`src/rtl/controle_bloqueio_pkg.sv`:
```
// Shared types and constants for the lock supervisor (controle_bloqueio).
// Holds the FSM state encoding, err_cnt width and escalation ceiling.
package controle_bloqueio_pkg;

  typedef enum logic [1:0] {
    IDLE   = 2'd0,
    LOCKED = 2'd1,
    OPENED = 2'd2
  } state_t;

  localparam int ERR_W     = 4;
  localparam int LEVEL_MAX = 3;

endpackage

```
`src/rtl/contador_regressivo.sv`:
```
// Loadable down-counter used as the lockout / open-time timer.
// Ports: clk, rst (sync, active-high), load, load_val, en -> zero flag.
module contador_regressivo #(
  parameter int TMR_W = 16
) (
  input  logic             clk,
  input  logic             rst,
  input  logic             load,
  input  logic [TMR_W-1:0] load_val,
  input  logic             en,
  output logic             zero
);

  logic [TMR_W-1:0] count;

  always_ff @(posedge clk) begin
    if (rst) begin
      count <= '0;
    end else if (load) begin
      count <= load_val;
    end else if (en && (count != '0)) begin
      count <= count - TMR_W'(1);
    end
  end

  assign zero = (count == '0);

endmodule

```
`src/rtl/controle_bloqueio.sv`:
```
// Supervisor for the keyA/keyB lock FSM: counts failed attempts, imposes
// a timed lockout masking enter, and pulses relock when OPEN times out.
// Ports: clk_div, rst (sync, active-high), OPEN, ERROR, sinc_enter in;
// enter_ok, lockout, relock, err_cnt[3:0] out.
// Option: define LOCKOUT_ESCALATE_EN to double the lockout per repeat.
module controle_bloqueio
  import controle_bloqueio_pkg::*;
#(
  parameter int MAX_ERR     = 3,
  parameter int LOCK_CYCLES = 100,
  parameter int OPEN_CYCLES = 50,
  parameter int TMR_W       = 16
) (
  input  logic             clk_div,
  input  logic             rst,
  input  logic             OPEN,
  input  logic             ERROR,
  input  logic             sinc_enter,
  output logic             enter_ok,
  output logic             lockout,
  output logic             relock,
  output logic [ERR_W-1:0] err_cnt
);

  state_t           state;
  logic             error_q;
  logic             open_q;
  logic             err_rise;
  logic             open_rise;
  logic             last_err;
  logic             tmr_load;
  logic [TMR_W-1:0] tmr_val;
  logic             tmr_en;
  logic             tmr_zero;
  logic [TMR_W-1:0] duration;

  assign err_rise  = ERROR & ~error_q;
  assign open_rise = OPEN & ~open_q;
  assign enter_ok  = sinc_enter & ~lockout;

  // Compare in ERR_W+1 bits so err_cnt+1 cannot wrap.
  assign last_err =
    ({1'b0, err_cnt} + (ERR_W+1)'(1)) >= (ERR_W+1)'(MAX_ERR);

`ifdef LOCKOUT_ESCALATE_EN
  logic [1:0] lock_level;
  assign duration = TMR_W'(LOCK_CYCLES) << lock_level;
`else
  assign duration = TMR_W'(LOCK_CYCLES);
`endif

  always_comb begin
    tmr_load = 1'b0;
    tmr_val  = '0;
    if (state == IDLE) begin
      if (open_rise) begin
        tmr_load = 1'b1;
        tmr_val  = TMR_W'(OPEN_CYCLES) - TMR_W'(1);
      end else if (err_rise && last_err) begin
        tmr_load = 1'b1;
        tmr_val  = duration - TMR_W'(1);
      end
    end
  end

  // LOCKED and OPENED never overlap, so one timer serves both.
  assign tmr_en = (state != IDLE);

  contador_regressivo #(
    .TMR_W(TMR_W)
  ) u_tmr (
    .clk     (clk_div),
    .rst     (rst),
    .load    (tmr_load),
    .load_val(tmr_val),
    .en      (tmr_en),
    .zero    (tmr_zero)
  );

  always_ff @(posedge clk_div) begin
    if (rst) begin
      state   <= IDLE;
      error_q <= 1'b0;
      open_q  <= 1'b0;
      lockout <= 1'b0;
      relock  <= 1'b0;
      err_cnt <= '0;
`ifdef LOCKOUT_ESCALATE_EN
      lock_level <= 2'd0;
`endif
    end else begin
      error_q <= ERROR;
      open_q  <= OPEN;
      relock  <= 1'b0;
      unique case (state)
        IDLE: begin
          if (open_rise) begin
            err_cnt <= '0;
            state   <= OPENED;
`ifdef LOCKOUT_ESCALATE_EN
            lock_level <= 2'd0;
`endif
          end else if (err_rise) begin
            if (last_err) begin
              err_cnt <= ERR_W'(MAX_ERR);
              lockout <= 1'b1;
              state   <= LOCKED;
            end else begin
              err_cnt <= err_cnt + ERR_W'(1);
            end
          end
        end
        LOCKED: begin
          if (tmr_zero) begin
            err_cnt <= '0;
            lockout <= 1'b0;
            state   <= IDLE;
`ifdef LOCKOUT_ESCALATE_EN
            if (lock_level != 2'(LEVEL_MAX))
              lock_level <= lock_level + 2'd1;
`endif
          end
        end
        OPENED: begin
          // OPEN dropping wins over a simultaneous timeout.
          if (!OPEN) begin
            state <= IDLE;
          end else if (tmr_zero) begin
            relock <= 1'b1;
            state  <= IDLE;
          end
        end
        default: begin
          lockout <= 1'b0;
          state   <= IDLE;
        end
      endcase
    end
  end

endmodule
```
`config.mk`:
```
export PLATFORM = asap7
export DESIGN_NAME = controle_bloqueio
export DESIGN_NICKNAME = d
export VERILOG_FILES = /design/src/rtl/controle_bloqueio_pkg.sv /design/src/rtl/contador_regressivo.sv /design/src/rtl/controle_bloqueio.sv
export SDC_FILE = /design/constraint.sdc
export NUM_CORES = 1
export LEC_CHECK = 0
export BUFFER_PORTS_ARGS = -buffer_cell BUFx3_ASAP7_75t_R
export CAP_MARGIN = 10
export CORE_ASPECT_RATIO = 0.9
export CORE_MARGIN = 1
export CORE_UTILIZATION = 35
export CORNER = WC
export CTS_BUF_LIST = BUFx4_ASAP7_75t_R BUFx8_ASAP7_75t_R BUFx16f_ASAP7_75t_R
export DETAILED_ROUTE_END_ITERATION = 7
export PLACE_DENSITY = 0.49
export SYNTH_ARGS = -nofsm -noshare
export SYNTH_HDL_FRONTEND = slang
export SYNTH_HIERARCHICAL = 1
export SYNTH_MINIMUM_KEEP_SIZE = 0
export SYNTH_SLANG_ARGS = --single-unit
```
`constraint.sdc`:
```
# times in ps, capacitances in fF
create_clock -name clk_div -period 1180 [get_ports clk_div]
set_clock_uncertainty 20 [all_clocks]
set_input_delay 236 -clock clk_div [delete_from_list [all_inputs] [get_ports clk_div]]
set_output_delay 236 -clock clk_div [all_outputs]
set_load 2 [all_outputs]
```
### Word level (Yosys, flattened, before mapping)

Cells that the tools add are included.

* bits in writable memories: 0
* bits of input ports: 5
* ROM bits: 0
* output and inout bits: 7
* bits in registers: 26
* bits in latches: 0
* memories: 0

* shift operators: 0
* div/mod/pow operators: 0
* bitwise gates (word level): 8
* magnitude comparators: 1
* add/subtract/negate cells: 3
* muxes and demuxes: 25
* $mul: 0
* equal/unequal tests: 8
* reductions and logical operators: 12

Operator list (count)
* $mux W16: 2
* $mux W7: 3
* $logic_not A16 Y1: 1
* $mux W4: 4
* $reduce_bool A16 Y1: 1
* $sub A16 B1 Y16 const B: 1
* $mux W2: 5
* $mux W1: 8
* $ne A2 B2 Y1 const B: 4
* $pmux W4 S2: 1
* $ne A3 B3 Y1 const B: 2
* $pmux W2 S3: 1
* $reduce_bool A2 Y1: 3
* $add A4 B1 Y5 const B: 1
* $ge A5 B2 Y1 const B: 1
* $not A1 Y1: 5
* $reduce_and A5 Y1: 1
* $add A4 B1 Y4 const B: 1
* $and A1 B1 Y1: 3
* $pmux W1 S3: 1
* $reduce_and A3 Y1: 1
* $reduce_or A3 Y1: 1
* $eq A2 B1 Y1 const B: 1
* $eq A2 B2 Y1 const B: 1
* other kinds (3): 4

### Longest topological paths before layout

Gate-level depths: netlist of run 1.

* depth after elaboration: 7
* depth in mapped cells: 9
* gate-level depth less buffers: 8

### Hierarchy

The synthesis of run 1 kept the hierarchy.

By module, submodules not included
* contador_regressivo: area each 17.292 sq um, cells each 145, sequential area each 4.666 sq um, instances 1
* controle_bloqueio: area each 6.138 sq um, cells each 51, sequential area each 2.333 sq um, instances 1

### Least setup slack after synthesis of run 1

Ideal clock, no wire load.

* path type: input-to-reg
* from: in OPEN
* to: reg u_tmr.count[5]
* arrival time: 555.2 ps
* slack: 575.4 ps
* stages on the path: 9
* cells stage by stage: NAND2x1 OA21x2 NOR2x1 BUFx2 INVx1 BUFx2 OA211x2 OR3x1 NOR2x1

* longest elaborated chain between the ends: 4

RTL lines
* start, declared: RTL line controle_bloqueio.sv:16 `input logic OPEN,`
* $and A1 B1 Y1 *: RTL line controle_bloqueio.sv:38 `assign open_rise = OPEN & ~open_q;`
* $mux W1 *: RTL line controle_bloqueio.sv:56 `if (open_rise) begin`
* $mux W1 *: RTL line controle_bloqueio.sv:55 `if (state == IDLE) begin`
* named net tmr_load: RTL line controle_bloqueio.sv:31 `logic tmr_load;`
* $mux W16 / $reduce_bool A2 Y1 (equally long branches)
* end signal, assigned: RTL line contador_regressivo.sv:20 `count <= load_val;`
* end signal, assigned: RTL line contador_regressivo.sv:22 `count <= count - TMR_W'(1);`
* end, declared: RTL line contador_regressivo.sv:14 `logic [TMR_W-1:0] count;`

The timed path passes the listed nets; every way through them passes the cells marked *.
A chain may end at the register's enable or synchronous reset.

### Worst setup path after layout of run 1

Ends and elaborated chain as after synthesis.

==> flow_summary.ini, run 1 <==
[critical_path]
worstPathRequired_ps = 1219
r2r_setup_slack_ps = 565
cp-end-kind = flop
cpMostUsedCell = NOR2x1
crit_arrival_ps = 695
r2r_cells = 7
cpPeakStageDelay_ps = 107
r2r_end = u_tmr/count[5]
crit_chain = BUFx3, NAND2x1, OA21x2, NOR2x1, BUFx2, INVx1, OA211x2, OR3x1, NOR2x1
crit_path_start = OPEN
crit_fanout = 28
critical_path.top_delay_family = buffers and inverters
cp_num_cells = 9
timing.rr.start = state[0]
worst-setup-path-type = primary input to flop
crit_buf_inv = 3
crit_path_start_kind = primary input
worst_path_max_delay_cell = INVx1
critPathCapture = u_tmr/count[5]

[cells_and_area]
nNetsFinal = 211
multi_input_area_um2 = 14.1
syn_to_final_growth_pct = 7.72
fill_cells = 352
antenna_cells = 0
drive_gt1_share_pct = 27.3
register_area_um2 = 7.00
finalCoreUtilization_pct = 38.9

[synthesis]
ys.flop_type = DFFHQNx1
synth_top_area_share_pct = 29.9
netlist_area_um2 = 23.4
synth.avg_cell_area_um2 = 0.120
ys_seq_area_share_pct = 29.9
yosysTopAreaCell = DFFHQNx1
synth_cells = 196
synthTopCellsByArea = DFFHQNx1 30%, OA21x2 6.1%, AND4x1 5.7%
async_reset_ff_share_pct = 0
yosysUniqueCellTypes = 29
yosysWarningCount = 33
ys_ff_latch = 24
synth_most_common_cell = DFFHQNx1
synth_commonest_cells = 24 x DFFHQNx1, 16 x INVx1, 15 x AND3x1

[hold_path]
worstHoldStart = lockout
hold_path_class = flop to flop

[clocking]
cts.sinks = 24
cts_root_buffer = BUFx4
cts_max_path_buffers = 2
postCtsSetupBuffers = 0
ctsHtreeMaxLevel = 1
path_clk_slew_ps = 43
cts_resized = 0
cts_tree = done
ctsHoldBuffers = 0
clock_latency_ps = 79
cts_buffers = 3

[placement]
gp_congestion = 0.545
place.port_buffers = 9
dp_hpwl_um = 303

[timing]
min_period_over_period_pct = 55.6
rsz0062_at_grt = no
fmaxAchievable_ghz = 1.52
relSlewSlack_pct = 23.7
period_needed_ps = 656
setup_viol = 0
tns_ps = 0
maxSlewViolCount = 0
worstMarginPinSlew_ps = 244
hold_violations = 0

[run_status]
status = completed

[power]
p_total_mw = 0.0526
p_per_area_mw_per_mm2 = 2080
peakVddDrop_v = 0.000572
p_leak_nw = 288

[route]
antenna_left = 0
drt_iter0_drc = 29
dr_total_vias = 1649
drc = 0
drt_pass1_iterations = 4
avgViaCountPerCell = 6.32
wirelength_um = 420
post_drt_wl_per_cell_um = 1.61

[die]
initial_core_util_pct = 36.1
die_w_um = 10.6
std_cell_rows = 28
num_io_pins = 12
die_y_um = 9.76
die_area_um2 = 104
core_um2 = 64.9

[global_route]
grt_max_degree = 29
grt_pass1_vias = 1587
grt.overflow.total = 0
grt_usage_pct = 5.12
grt_pass1_wl_um = 694

[job]
drv_cap = 0
sequential cells by signal (all words and copies together) (netlist names):
name         flops
u_tmr/count     16
err_cnt          2
state            2
error_q          1
lockout          1
open_q           1
relock           1
per-stage QoR:
step / hold slack, ps / instance area [um^2] / setup slack, ps / std cells
global placement: 70.4 / 24.9 / 443 / 257
CTS: 72.1 / 25.2 / 524 / 261
detailed placement: 71.9 / 24.9 / 435 / 257
floorplan: 66.8 / 24.0 / 575 / 209
global route: 78.1 / 25.2 / 503 / 261
finish: 71.7 / 25.2 / 524 / 261
area by class of cell:
type                    count  area share, %
multi-input cells         137           55.7
clock inverters             1          0.289
clock buffers               3           1.21
repair buffers             10           3.41
flip-flops and latches     24           27.7
well taps                  56           6.47
tie cells                  14           2.43
inverters                  16           2.77
layout by cell type, fill, tap and decap left out, drive strengths merged, types with 2 or more instances in the layout:
cell type,synthesis,routed
AO22,3,3
TIELO,1,14
OR4,7,7
OA21,14,14
OA211,6,6
DFFHQN,24,24
NAND3,3,3
NOR2,12,12
AO21,6,6
OR3,11,11
XNOR2,2,2
NAND2,13,13
INV,16,17
OAI21,8,8
AND2,13,13
AND3,15,15
AOI21,4,4
AND4,13,13
AND5,4,4
BUF,18,13
power breakdown:
| group | internal (mW) | switching [mW] | total, mW |
|---|---|---|---|
| logic | 0.00865 | 0.00947 | 0.0183 |
| clock network | 0.00391 | 0.00633 | 0.0102 |
| registers | 0.0215 | 0.00241 | 0.0240 |
layer usage:
layer / part of all wire [%] / vias to the layer above / track usage [%] / wire length, um
M1: - / 692 / - / -
M2: 43 / 896 / 11.7 / 180
M3: 49 / 54 / 10.2 / 207
M4: 5.7 / 7 / 1.90 / 24
M5: 1.7 / 0 / 0.961 / 7
M6: 0 / 0 / 0 / 0
M7: 0 / - / 0 / 0
how the worst min path moves through the flow:
stage,to,slack [ps],cells past startpoint
floorplan,lockout,67,1
global placement,lockout,70,1
detailed placement,lockout,72,1
CTS,lockout,72,1
global route,lockout,78,1
finish,lockout,72,1
kinds of logic (layout without fill, tap and decap cells):
| group | count (synthesis) | in the layout | share of synthesized area [%] |
|---|---|---|---|
| xor+xnor | 3 | 3 | 2.05 |
| compound gates | 43 | 43 | 20.4 |
| flops | 24 | 24 | 29.9 |
| buf+inv | 34 | 30 | 9.96 |
| other cells | 1 | 14 | 0.187 |
| simple gates | 91 | 91 | 37.5 |
No activity file was read; power rests on OpenSTA's default activity.
==> run 2, diff against run 1 <==
--- a/config.mk
+++ b/config.mk
@@ -5,6 +5,7 @@
 export SDC_FILE = /design/constraint.sdc
 export NUM_CORES = 1
 export LEC_CHECK = 0
+export ABC_AREA = 1
 export BUFFER_PORTS_ARGS = -buffer_cell BUFx3_ASAP7_75t_R
 export CAP_MARGIN = 10
 export CORE_ASPECT_RATIO = 0.9
==> constraint.sdc (replaced) <==
# times in ps, capacitances in fF
create_clock -name clk_div -period 610 [get_ports clk_div]
set_clock_uncertainty 20 [all_clocks]
set_input_delay 122 -clock clk_div [delete_from_list [all_inputs] [get_ports clk_div]]
set_output_delay 122 -clock clk_div [all_outputs]
set_load 2 [all_outputs]
==> flow_summary.ini, run 2 <==
[cells_and_area]
multi_input_area_um2 = 19.2
stdcell_area_um2 = 31.6
largest_register_ffs = 16
register_area_um2 = 7.00
drive_gt1_share_pct = 24.2
antenna_cells = 0
final_cells = 327
layout_commonest_cell = NAND2x1
reg.largest.list = u_tmr/count (16), err_cnt (2), state (2)
fill_cells = 423
nNetsFinal = 271
regMostFlops = u_tmr/count
final_cell_mix = 40 x NAND2x1, 28 x OAI21x1, 27 x INVx1, 27 x AOI21x1, 24 x DFFHQNx1
syn_to_final_growth_pct = 10.4

[critical_path]
crit_fanout = 15
crit_path_start_kind = flop
worst-setup-path-type = flop to flop
crit_arrival_ps = 559
r2r_cells = 8
worstPathRequired_ps = 667
cp-end-kind = flop

[synthesis]
async_reset_ff_share_pct = 0
synth_most_common_cell = NAND2x1
synth_commonest_cells = 40 x NAND2x1, 28 x OAI21x1, 27 x AOI21x1, 27 x INVx1, 24 x DFFHQNx1
yosysUniqueCellTypes = 27
ys.flop_type = DFFHQNx1
ys_seq_area_share_pct = 24.4
synth_cells = 245
ys_ff_latch = 24
synth.avg_cell_area_um2 = 0.117
yosysTopAreaCell = DFFHQNx1
synthTopCellsByArea = DFFHQNx1 24%, NAND2x1 12%, OAI21x1 11%
synth_top_area_share_pct = 24.4
netlist_area_um2 = 28.6
yosysWarningCount = 33

[timing]
period_needed_ps = 503
relSlewSlack_pct = 56.5
setup_viol = 0
hold_violations = 0
rsz0062_at_grt = no
worstMarginPinSlew_ps = 139
min_period_over_period_pct = 82.4
maxSlewViolCount = 0
tns_ps = 0
fmaxAchievable_ghz = 1.99

[power]
peakVddDrop_v = 0.00147
p_per_area_mw_per_mm2 = 6260
p_leak_nw = 324

[die]
core_um2 = 79.5
initial_core_util_pct = 36.0
num_io_pins = 12
die_w_um = 11.5
die_y_um = 10.6
std_cell_rows = 31
die_area_um2 = 122

[route]
drt_pass1_iterations = 3
avgViaCountPerCell = 5.57
drc = 0
dr_total_vias = 1821
post_drt_wl_per_cell_um = 1.48
antenna_left = 0
drt_iter0_drc = 25
wirelength_um = 485

[clocking]
cts.sinks = 24
cts_tree = done
postCtsSetupBuffers = 0
cts_buffers = 3
cts_root_buffer = BUFx4
cts_max_path_buffers = 2
ctsHoldBuffers = 0
cts_resized = 0
path_clk_slew_ps = 41
clock_latency_ps = 78
ctsHtreeMaxLevel = 1

[placement]
dp_hpwl_um = 384
place.port_buffers = 9
dpl_cell_area_um2 = 31.1
dp_cells = 323
gp_congestion = 0.508

[global_route]
grt_pass1_wl_um = 810
grt_max_degree = 21
grt_usage_pct = 5.23
grt_pass1_vias = 1719
grt.overflow.total = 0

[hold_path]
hold_path_class = primary input to flop
holdPathStages = 2

[run_status]
status = completed

[job]
drv_cap = 0
-- run 2: cell types whose count changed after synthesis, sizes merged, moves of 7 or more --
| cell | previous run | this run |
|---|---|---|
| NAND2 | 13 | 46 |
| AOI21 | 4 | 27 |
| OAI21 | 8 | 28 |
| NOR2 | 12 | 28 |
| AND3 | 15 | 2 |
| INV | 16 | 29 |
| AND4 | 13 | 3 |
| OR3 | 11 | 1 |
| BUF | 18 | 10 |
| OA21 | 14 | 7 |
| OR4 | 7 | 0 |
-- run 2: per-stage QoR --
step | setup WS, ps | hold WS (ps) | power [mW] | utilization, %
2_1_floorplan | 104 | 60.2 | 0.167 | -
3_3_place_gp | 103 | 64.0 | 0.178 | 39.1
3_5_place_dp | 101 | 66.4 | 0.178 | 39.1
4_1_cts | 105 | 47.6 | 0.200 | 39.7
5_1_grt | 83.6 | 46.9 | 0.207 | 39.7
6_report | 107 | 49.7 | 0.198 | 39.7
-- run 2: per-layer routing --
metal | GRT usage, % | vias to the layer above | wire length, um
M5 | 1.21 | 0 | 11
M2 | 13.9 | 953 | 250
M4 | 1.30 | 13 | 17
M3 | 9.01 | 45 | 205
M1 | - | 810 | -
M6 | 0 | 0 | 0
M7 | 0 | - | 0
-- run 2: final timing paths --
| kind | from | endpoint | slack [ps] |
|---|---|---|---|
| setup / recovery | u_tmr/count[4] | u_tmr/count[9] | 107 |
| hold / removal | ERROR | error_q | 50 |
| setup reg to reg | u_tmr/count[4] | u_tmr/count[9] | 107 |
| hold reg to reg | lockout | lockout | 65 |
-- run 2: kinds of logic (layout without fill, tap and decap cells) --
logic type / count (synthesis) / count (layout) / synth area share, %
AO/OA/AOI/OAI: 70 / 70 / 28.0
AND/OR/NAND/NOR: 109 / 109 / 38.0
buffers and inverters: 39 / 47 / 8.30
XOR/XNOR: 2 / 2 / 1.12
other: 1 / 13 / 0.153
flip-flops: 24 / 24 / 24.4
-- run 2: power by group --
| group | switching, mW | total [mW] | internal [mW] |
|---|---|---|---|
| clock network | 0.0115 | 0.0228 | 0.0113 |
| registers | 0.00903 | 0.0583 | 0.0492 |
| logic | 0.0716 | 0.117 | 0.0447 |
-- run 2: area by class of cell --
cell class              instances  share of cell area, %
flip-flops and latches         24                   22.1
inverters                      29                   4.11
tie cells                      13                   1.80
clock buffers                   4                   1.52
repair buffers                 14                   3.92
multi-input cells             181                   60.8
well taps                      62                   5.72
-- run 2: worst max-delay path, stage by stage, from the launching register on --
cell and delay (ps):
DFFHQNx1 111, NAND2x1 51, NOR2x2 36, NAND2x2 34, OAI21x1 36, NAND2x2 80
INVx2 72, NAND2x1 37, AOI21x1 21
==> run 3, diff against run 2 <==
--- a/config.mk
+++ b/config.mk
@@ -5,7 +5,7 @@
 export SDC_FILE = /design/constraint.sdc
 export NUM_CORES = 1
 export LEC_CHECK = 0
-export ABC_AREA = 1
+export ABC_AREA = 0
 export BUFFER_PORTS_ARGS = -buffer_cell BUFx3_ASAP7_75t_R
 export CAP_MARGIN = 10
 export CORE_ASPECT_RATIO = 0.9
@@ -14,7 +14,7 @@
 export CORNER = WC
 export CTS_BUF_LIST = BUFx4_ASAP7_75t_R BUFx8_ASAP7_75t_R BUFx16f_ASAP7_75t_R
 export DETAILED_ROUTE_END_ITERATION = 7
-export PLACE_DENSITY = 0.49
+export PLACE_DENSITY = 0.51
 export SYNTH_ARGS = -nofsm -noshare
 export SYNTH_HDL_FRONTEND = slang
 export SYNTH_HIERARCHICAL = 1
==> constraint.sdc (replaced) <==
# times in ps, capacitances in fF
create_clock -name clk_div -period 420 [get_ports clk_div]
set_clock_uncertainty 20 [all_clocks]
set_input_delay 84 -clock clk_div [delete_from_list [all_inputs] [get_ports clk_div]]
set_output_delay 84 -clock clk_div [all_outputs]
set_load 2 [all_outputs]
==> flow_summary.ini, run 3 (synthesis results as in run 1) <==
[cells_and_area]
nNetsFinal = 251
regMostFlops = u_tmr/count
syn_to_final_growth_pct = 22.1
layout_commonest_cell = BUFx2
drive_gt1_share_pct = 42.4
multi_input_area_um2 = 14.2
final_cells = 301
reg.largest.list = u_tmr/count (16), err_cnt (2), state (2)
fill_cells = 333
largest_register_ffs = 16
register_area_um2 = 7.00
antenna_cells = 0
finalCoreUtilization_pct = 44.1
final_cell_mix = 37 x BUFx2, 24 x DFFHQNx1, 14 x AND3x1, 14 x OA21x2, 14 x TIELOx1
stdcell_area_um2 = 28.6

[clocking]
clock_latency_ps = 77
ctsHtreeMaxLevel = 1
cts_tree = done
cts_root_buffer = BUFx4
cts_max_path_buffers = 2
cts.sinks = 24
ctsHoldBuffers = 0
cts_buffers = 3
path_clk_slew_ps = 40

[route]
dr_total_vias = 1858
drc = 0
wirelength_um = 457
post_drt_wl_per_cell_um = 1.52
drt_iter0_drc = 36
drt_pass1_iterations = 4
antenna_left = 0
avgViaCountPerCell = 6.17

[die]
die_y_um = 9.76
std_cell_rows = 28
num_io_pins = 12
die_w_um = 10.6
initial_core_util_pct = 36.1
die_area_um2 = 104
core_um2 = 64.9

[power]
p_per_area_mw_per_mm2 = 5790
peakVddDrop_v = 0.00168
p_total_mw = 0.166
p_leak_nw = 353

[run_status]
status = completed

[critical_path]
crit_arrival_ps = 449
cp-end-kind = flop
crit_fanout = 4
worstPathRequired_ps = 456
worst-setup-path-type = flop to flop
crit_path_start_kind = flop

[placement]
dp_cells = 296
gp_congestion = 0.557
dpl_cell_area_um2 = 28.0
dp_hpwl_um = 358
place.port_buffers = 9

[global_route]
grt_pass1_wl_um = 766
m3_usage_pct = 11.0
use_m2_pct = 13.6
m4_usage_pct = 1.67
grt_usage_pct = 5.62
grt.overflow.total = 0
grt_busiest_layer = M2
grt_pass1_vias = 1729
grt_max_degree = 14

[timing]
rsz0062_at_grt = yes
setup_viol = 0
relSlewSlack_pct = 71.2
period_needed_ps = 413
fmaxAchievable_ghz = 2.42
maxSlewViolCount = 0
worstMarginPinSlew_ps = 92.1
tns_ps = 0
min_period_over_period_pct = 98.3
hold_violations = 0

[hold_path]
hold_path_class = primary input to flop

[job]
drv_cap = 0
==> run 3: worst max-delay path, cell delays in order (launching register included) <==
cell      delay [ps]
DFFHQNx1          89
AND4x2            64
AND4x2            64
AND2x4            34
INVx2             10
AND3x2            27
OR4x1             60
AOI211x1          23
==> run 3: repair_timing <==
| action | CTS | global route |
|---|---|---|
| setup buffers | 0 | 1 |
| gates resized for setup | 1 | 2 |
| hold endpoints to repair | 0 | 0 |
| pin swaps | 1 | 3 |
| endpoints found under the setup margin | 1 | 8 |
==> run 3: metrics by stage <==
step | hold WS (ps) | setup WS (ps)
detailed placement | 76.2 | -1.41
finish | 12.6 | 7.14
CTS | 10.3 | 1.69
global placement | 76.6 | 2.42
floorplan | 57.0 | -39.0
global route | 9.93 | -1.89
==> run 3: worst paths after layout <==
kind,startpoint,to,cells past startpoint,slack (ps)
worst min-delay path,OPEN,open_q,2,13
worst max register to register,u_tmr/count[6],lockout,7,7
worst min register to register,lockout,lockout,1,78
worst max-delay path,u_tmr/count[6],lockout,7,7
==> run 3: area by class of cell <==
type / count / share of cell area [%]
clock buffer: 4 / 1.68
tie: 14 / 2.14
inverter: 16 / 2.65
multi-input combinational: 137 / 49.7
tap: 56 / 5.71
timing repair buffer: 50 / 13.6
sequential: 24 / 24.5
==> run 3: where the power goes <==
| group | internal, mW | total, mW | switching [mW] | leakage (nW) |
|---|---|---|---|---|
| Combinational | 0.0346 | 0.0689 | 0.0340 | 279 |
| Sequential | 0.0605 | 0.0636 | 0.00303 | 65.0 |
| Clock | 0.0164 | 0.0332 | 0.0168 | 8.25 |
| Total | 0.111 | 0.166 | 0.0538 | 353 |
==> run 3: routing by layer <==
metal / routed length (um) / vias up
M1: - / 772
M2: 199 / 1000
M3: 222 / 78
M4: 29 / 8
M5: 6 / 0
M6: 0 / 0
M7: 0 / -
